## config.mk

```make
export PLATFORM = asap7
export DESIGN_NAME = seq_axi_writer
export DESIGN_NICKNAME = d
export VERILOG_FILES = /design/src/rtl/seq_axi_writer.sv
export SDC_FILE = /design/constraint.sdc
export NUM_CORES = 2
export LEC_CHECK = 0
export ABC_AREA = 1
export BUFFER_PORTS_ARGS = -buffer_cell BUFx4_ASAP7_75t_R
export CAP_MARGIN = 20
export CORE_MARGIN = 1
export CORE_UTILIZATION = 50
export CORNER = BC
export CTS_CLUSTER_DIAMETER = 40
export DETAILED_ROUTE_END_ITERATION = 10
export GPL_TIMING_DRIVEN = 0
export PLACE_DENSITY = 0.81
export RECOVER_POWER = 100
export SLEW_MARGIN = 30
export SYNTH_ARGS = -nofsm -noshare
export SYNTH_HDL_FRONTEND = slang
export SYNTH_SLANG_ARGS = --single-unit
```

## constraint.sdc

```tcl
# times in ps, capacitances in fF
create_clock -name clk -period 270 [get_ports clk]
set_input_delay 54 -clock clk [delete_from_list [all_inputs] [get_ports clk]]
set_output_delay 54 -clock clk [all_outputs]
set_load 2 [all_outputs]
```

## src/rtl/seq_axi_writer.sv

```systemverilog
// Write-back stage: buffers 64-bit sequence records in a FIFO and writes them to memory
// as AXI4 INCR bursts starting at a per-block base address, then reports {err, count}.
module seq_axi_writer #(
  parameter int AXI_DATA_W = 64,
  parameter int AXI_ADDR_W = 32,
  parameter int AXI_ID_W   = 6,
  parameter int AXI_STRB_W = 8,
  parameter int MAX_BURST  = 16,
  parameter int FIFO_DEPTH = 32
) (
  input  logic                  clk,
  input  logic                  rst,

  input  logic [AXI_ADDR_W-1:0] cfg_addr,
  input  logic                  cfg_vld,
  output logic                  cfg_rdy,

  input  logic [63:0]           seq_data,
  input  logic                  seq_last,
  input  logic                  seq_vld,
  output logic                  seq_rdy,

  output logic [AXI_ID_W-1:0]   axi_awid,
  output logic [AXI_ADDR_W-1:0] axi_awaddr,
  output logic [7:0]            axi_awlen,
  output logic [2:0]            axi_awsize,
  output logic [1:0]            axi_awburst,
  output logic                  axi_awvalid,
  input  logic                  axi_awready,

  output logic [AXI_DATA_W-1:0] axi_wdata,
  output logic [AXI_STRB_W-1:0] axi_wstrb,
  output logic                  axi_wlast,
  output logic                  axi_wvalid,
  input  logic                  axi_wready,

  input  logic [AXI_ID_W-1:0]   axi_bid,
  input  logic [1:0]            axi_bresp,
  input  logic                  axi_bvalid,
  output logic                  axi_bready,

  output logic [32:0]           done_data,
  output logic                  done_vld,
  input  logic                  done_rdy,

  output logic [2:0]            dbg_state
);

  // Handshake rule on every channel: a transfer happens on the rising clock edge where
  // valid and ready are both high; a valid, once raised, holds its payload until then.

  localparam int PTR_W  = $clog2(FIFO_DEPTH);
  localparam int CNT_W  = PTR_W + 1;
  localparam int BLEN_W = $clog2(MAX_BURST) + 1;

  localparam logic [9:0]        MAX_BURST_PB = 10'(MAX_BURST);
  localparam logic [BLEN_W-1:0] MAX_BURST_BL = BLEN_W'(MAX_BURST);
  localparam logic [CNT_W-1:0]  FIFO_FULL    = CNT_W'(FIFO_DEPTH);

  typedef enum logic [2:0] {
    S_IDLE    = 3'd0,
    S_COLLECT = 3'd1,
    S_AW      = 3'd2,
    S_W       = 3'd3,
    S_B       = 3'd4,
    S_DONE    = 3'd5
  } state_t;

  state_t state_q, state_d;

  logic [AXI_ADDR_W-1:0] addr_q;
  logic [31:0]           count_q;
  logic                  err_q;
  logic                  last_seen_q;
  logic [BLEN_W-1:0]     blen_q, blen_d;
  logic [BLEN_W-1:0]     beat_q;

  logic [AXI_DATA_W-1:0] mem [FIFO_DEPTH];
  logic [PTR_W-1:0]      wr_ptr_q, rd_ptr_q;
  logic [CNT_W-1:0]      fifo_cnt_q;

  logic                  push, pop;
  logic                  last_beat;
  logic [9:0]            page_beats;
  logic [BLEN_W-1:0]     lim;
  logic [CNT_W-1:0]      lim_c;
  logic                  unused_bid;

  assign unused_bid = ^axi_bid;

  // Beats left before the next 4KB page boundary; a burst never runs past it.
  assign page_beats = 10'((13'd4096 - {1'b0, addr_q[11:0]}) >> 3);
  assign lim        = (page_beats >= MAX_BURST_PB) ? MAX_BURST_BL : page_beats[BLEN_W-1:0];
  assign lim_c      = CNT_W'(lim);

  assign last_beat  = (beat_q == blen_q - BLEN_W'(1));
  assign push       = seq_vld && seq_rdy;
  assign pop        = (state_q == S_W) && axi_wready;

  // Every output below comes from a register or the state; no input reaches an output valid.
  assign cfg_rdy     = (state_q == S_IDLE);
  assign seq_rdy     = (fifo_cnt_q != FIFO_FULL) && (state_q != S_IDLE) &&
                       (state_q != S_DONE) && !last_seen_q;
  assign axi_awid    = '0;
  assign axi_awaddr  = addr_q;
  assign axi_awlen   = 8'(blen_q - BLEN_W'(1));
  assign axi_awsize  = 3'b011;
  assign axi_awburst = 2'b01;
  assign axi_awvalid = (state_q == S_AW);
  assign axi_wdata   = mem[rd_ptr_q];
  assign axi_wstrb   = '1;
  assign axi_wlast   = (state_q == S_W) && last_beat;
  assign axi_wvalid  = (state_q == S_W);
  assign axi_bready  = (state_q == S_B);
  assign done_data   = {err_q, count_q};
  assign done_vld    = (state_q == S_DONE);
  assign dbg_state   = state_q;

  always_comb begin
    state_d = state_q;
    blen_d  = blen_q;
    case (state_q)
      S_IDLE: begin
        if (cfg_vld) state_d = S_COLLECT;
      end
      S_COLLECT: begin
        if (fifo_cnt_q >= lim_c) begin
          state_d = S_AW;
          blen_d  = lim;
        end else if (last_seen_q && (fifo_cnt_q != '0)) begin
          state_d = S_AW;
          blen_d  = fifo_cnt_q[BLEN_W-1:0];
        end else if (last_seen_q) begin
          state_d = S_DONE;
        end
      end
      S_AW: begin
        if (axi_awready) state_d = S_W;
      end
      S_W: begin
        if (axi_wready && last_beat) state_d = S_B;
      end
      S_B: begin
        if (axi_bvalid) state_d = S_COLLECT;
      end
      S_DONE: begin
        if (done_rdy) state_d = S_IDLE;
      end
      default: state_d = S_IDLE;
    endcase
  end

  always_ff @(posedge clk or negedge rst) begin
    if (!rst) begin
      state_q <= S_IDLE;
      blen_q  <= '0;
    end else begin
      state_q <= state_d;
      blen_q  <= blen_d;
    end
  end

  always_ff @(posedge clk or negedge rst) begin
    if (!rst) begin
      addr_q      <= '0;
      count_q     <= '0;
      err_q       <= 1'b0;
      last_seen_q <= 1'b0;
      beat_q      <= '0;
    end else begin
      if ((state_q == S_IDLE) && cfg_vld) begin
        addr_q      <= cfg_addr;
        count_q     <= '0;
        err_q       <= 1'b0;
        last_seen_q <= 1'b0;
      end
      if (push && seq_last) last_seen_q <= 1'b1;
      if ((state_q == S_AW) && axi_awready) beat_q <= '0;
      if (pop) beat_q <= beat_q + BLEN_W'(1);
      if ((state_q == S_B) && axi_bvalid) begin
        err_q   <= err_q | (axi_bresp != 2'b00);
        addr_q  <= addr_q + (AXI_ADDR_W'(blen_q) << 3);
        count_q <= count_q + 32'(blen_q);
      end
    end
  end

  // Record FIFO; simultaneous push and pop leave the occupancy unchanged.
  always_ff @(posedge clk or negedge rst) begin
    if (!rst) begin
      wr_ptr_q   <= '0;
      rd_ptr_q   <= '0;
      fifo_cnt_q <= '0;
    end else begin
      if (push) wr_ptr_q <= wr_ptr_q + PTR_W'(1);
      if (pop)  rd_ptr_q <= rd_ptr_q + PTR_W'(1);
      case ({push, pop})
        2'b10:   fifo_cnt_q <= fifo_cnt_q + CNT_W'(1);
        2'b01:   fifo_cnt_q <= fifo_cnt_q - CNT_W'(1);
        default: fifo_cnt_q <= fifo_cnt_q;
      endcase
    end
  end

  always_ff @(posedge clk) begin
    if (push) mem[wr_ptr_q] <= AXI_DATA_W'(seq_data);
  end

endmodule

```

==> metrics.md <==
| Metric | Value |
|---|---|
| Placeable Area | `2950 µm²` |
| DRT Pass-1 Iters | `7` |
| Yosys warning total | `1` |
| Cell Count, Final, Fillers Out | `13200` |
| Setup WS pre-CTS | `-141 ps` |
| Final WS setup | `-181 ps` |
| Average size of a mapped cell | `0.127 µm²` |
| Total CTS buffers | `105` |
| DRT antenna net count | `0` |
| M4 wire length | `19.5 mm` |
| Failing checks | `negative setup slack` |
| Total die area | `3190 µm²` |
| Final HPWL DP | `49.5 mm` |
| Cell taking the most area after synthesis | `DFFHQNx1` |
| Maximum vdd drop | `0.0257 V` |
| Synth top area share | `0.402` |
| Status | `finished, violations left` |
| Die X-Extent | `56.5 µm` |
| Vias | `137000` |
| Post-synthesis adder-cell area fraction | `0.00100` |
| Synth Flop Type | `DFFHQNx1` |
| Nets | `12600` |
| Placed Cells | `12600` |
| Register bit total from synthesis | `2143` |
| Worst skew pair latency | `94 ps` |
| Drt wl/cell | `5.75 µm` |
| Worst Path Required | `216 ps` |
| Clock slew at reported path FFs | `23 ps` |
| M2 WL | `15.8 mm` |
| Mapped cell area | `1490 µm²` |
| Initial Util | `0.503` |
| Largest family of logic cells by synthesized area | `compound AO/OA/AOI/OAI gates` |
| Crit Path Class | `flip-flop to primary output` |
| Aggregate negative setup slack | `-173874 ps` |
| Worst Clk Skew | `10.9 ps` |
| Compound-gate portion of the synthesized area | `0.295` |
| Worst min path class | `primary input to flip-flop` |
| Register area share after synthesis | `0.426` |
| CP endpoint kind | `primary output` |
| Achievable frequency | `2220 MHz` |
| Die Ht | `56.5 µm` |
| Cell count after synthesis | `11700` |
| Hold_ws | `12.9 ps` |
| GPL Wtd Cong | `0.788` |
| Synthesis-to-layout area growth | `10.9%` |
| Final setup violation count | `2173` |
| Fin util | `0.558` |
| Library cells used by synthesis | `47` |
| XOR/XNOR share of the synthesized area | `0.00399` |
| H-tree lvl count | `3` |
| Area fraction in and, or, nand and nor cells after synthesis | `0.161` |
| Leakage | `1080 nW` |
| Cell row count | `201` |
| GRT Overall Usage | `0.268` |
| Diodes inserted | `0` |
| Largest net degree at the start of global routing | `74` |
| Post-layout min period | `451 ps` |
| Max_cap viols | `0` |
| Filler cells | `14200` |
| I/O pin count | `279` |
| Top cells by area, synth | `DFFHQNx1 (40%), AO21x1 (9.9%), NOR2x1 (9.4%)` |
| Most frequent cell after synthesis | `DFFHQNx1` |
| RSZ-0062 raised after global routing | `yes` |
| Drc violations | `0` |
| Power density cells | `39700 nW/µm²` |
| M3 wire len | `28.7 mm` |
| Worst Max-Slew Pin Slew | `306 ps` |
| CTS Buffer Depth | `3` |
| Period utilization | `1.67` |
| Max-slew headroom | `0.0439` |
| Clock sinks | `2143` |
| Worst-path fanout max | `10` |
| Final hold violation count | `0` |
| FFs w/ async S/R, synth | `0.0443` |
| Share of cells above drive strength 1 | `0.292` |
| Critical Path AT | `397 ps` |
| GRT overflow | `0` |
| Via/cell ratio | `10.4` |
| Commonest cells in the netlist | `DFFHQNx1 (2048), AO21x1 (1681), NOR2x1 (1598)` |
| Crit start category | `flip-flop` |
| Vias in the first global route | `103000` |
| Slew Viols, Final | `0` |
| Drt total wl | `75.9 mm` |
| First DRT Iteration DRCs | `5242` |
| CTS tree | `done` |
| Clk root buf | `BUFx16f` |
| First-pass GRT wire length | `92.7 mm` |
| PortBufs | `239` |
[critical path, cell delays in order, from the launching register on]
cell and delay [ps]:
DFFASRHQNx1 40, BUFx2 22, BUFx2 41, BUFx2 63, AOI221x1 44, OAI21x1 19, NAND2x1 15, BUFx4 24
[what timing repair did]
action                                 4_1_cts  5_1_grt
gates resized for setup                    556      240
pin swaps                                   17       43
cloned                                       2       11
hold buffers                               299        0
endpoints found under the hold margin      794        0
setup endpoints to repair                 2160     2173
setup buffers                               10       34
[worst paths after layout]
path,start,end,slack [ps],depth (start not counted)
worst min register to register,wr_ptr_q[2],wr_ptr_q[2],43,1
max in group asynchronous,rst,blen_q[4],133,5
worst min-delay path,seq_data[58],mem[15][58],13,4
worst max-delay path,rd_ptr_q[3],axi_wdata[25],-181,7
worst max register to register,dbg_state[2],mem[8][29],-106,11
min in group asynchronous,rst,axi_awaddr[1],44,4
[where the power goes]
group | internal, mW | switching, mW | total (mW)
clock | 6.60 | 4.81 | 11.4
combinational | 13.5 | 18.8 | 32.3
sequential | 19.5 | 2.14 | 21.7
[placed cells by master (no fill, tap or decap), types with 283 or more instances in the layout]
cell type  netlist  routed
AO221x1        459     459
DFFHQNx1      2048    2048
OA21x2        1085    1085
AO21x1        1681    1679
NOR2x1        1598    1596
INVx1         1514    1511
BUFx3          181     283
BUFx2          664     696
AO21x2         429     431
NAND2x1        883     882
[per-layer routing]
metal | share of wire | GRT usage | vias up
M5 | 0.13 | 0.203 | 1477
M7 | 0.0034 | 0.00216 | -
M2 | 0.21 | 0.449 | 68500
M4 | 0.26 | 0.250 | 6201
M3 | 0.38 | 0.440 | 20800
M6 | 0.025 | 0.0157 | 183
M1 | - | - | 39600
[sequential cells by signal (all words and copies together) (netlist names)]
| name | cells |
|---|---|
| beat_q | 5 |
| err_q | 1 |
| rd_ptr_q | 5 |
| wr_ptr_q | 5 |
| dbg_state | 3 |
| blen_q | 5 |
| last_seen_q | 1 |
| axi_awaddr | 32 |
| fifo_cnt_q | 6 |
| mem | 2048 |
| count_q | 32 |
[final cells by class]
cell class                 instances  area, µm²  share of cell area
tap                              605       17.6              0.0107
tie                              114       4.99             0.00303
timing repair buffer             595       52.6              0.0320
sequential                      2143        633               0.384
inverter                        1548       68.4              0.0415
clock buffer                     159       58.0              0.0352
clock inverter                    40       7.36             0.00447
buffer                          1043        119              0.0725
multi-input combinational       6947        686               0.416
[metrics by stage]
step / instance area [µm²] / power [mW]
after global placement: 1530 / 50.1
after detailed placement: 1530 / 50.2
final: 1650 / 65.5
after global routing: 1650 / 64.6
after CTS: 1640 / 62.2
after floorplan: 1490 / 41.5
[cell families after synthesis]
logic type | count (synthesis)
AND/OR/NAND/NOR | 2678
flip-flops | 2143
other | 2
adder cells (fa/ha/maj) | 8
buffers and inverters | 2592
XOR/XNOR | 37
AO/OA/AOI/OAI | 4224
(Power assumes the default switching activity.)
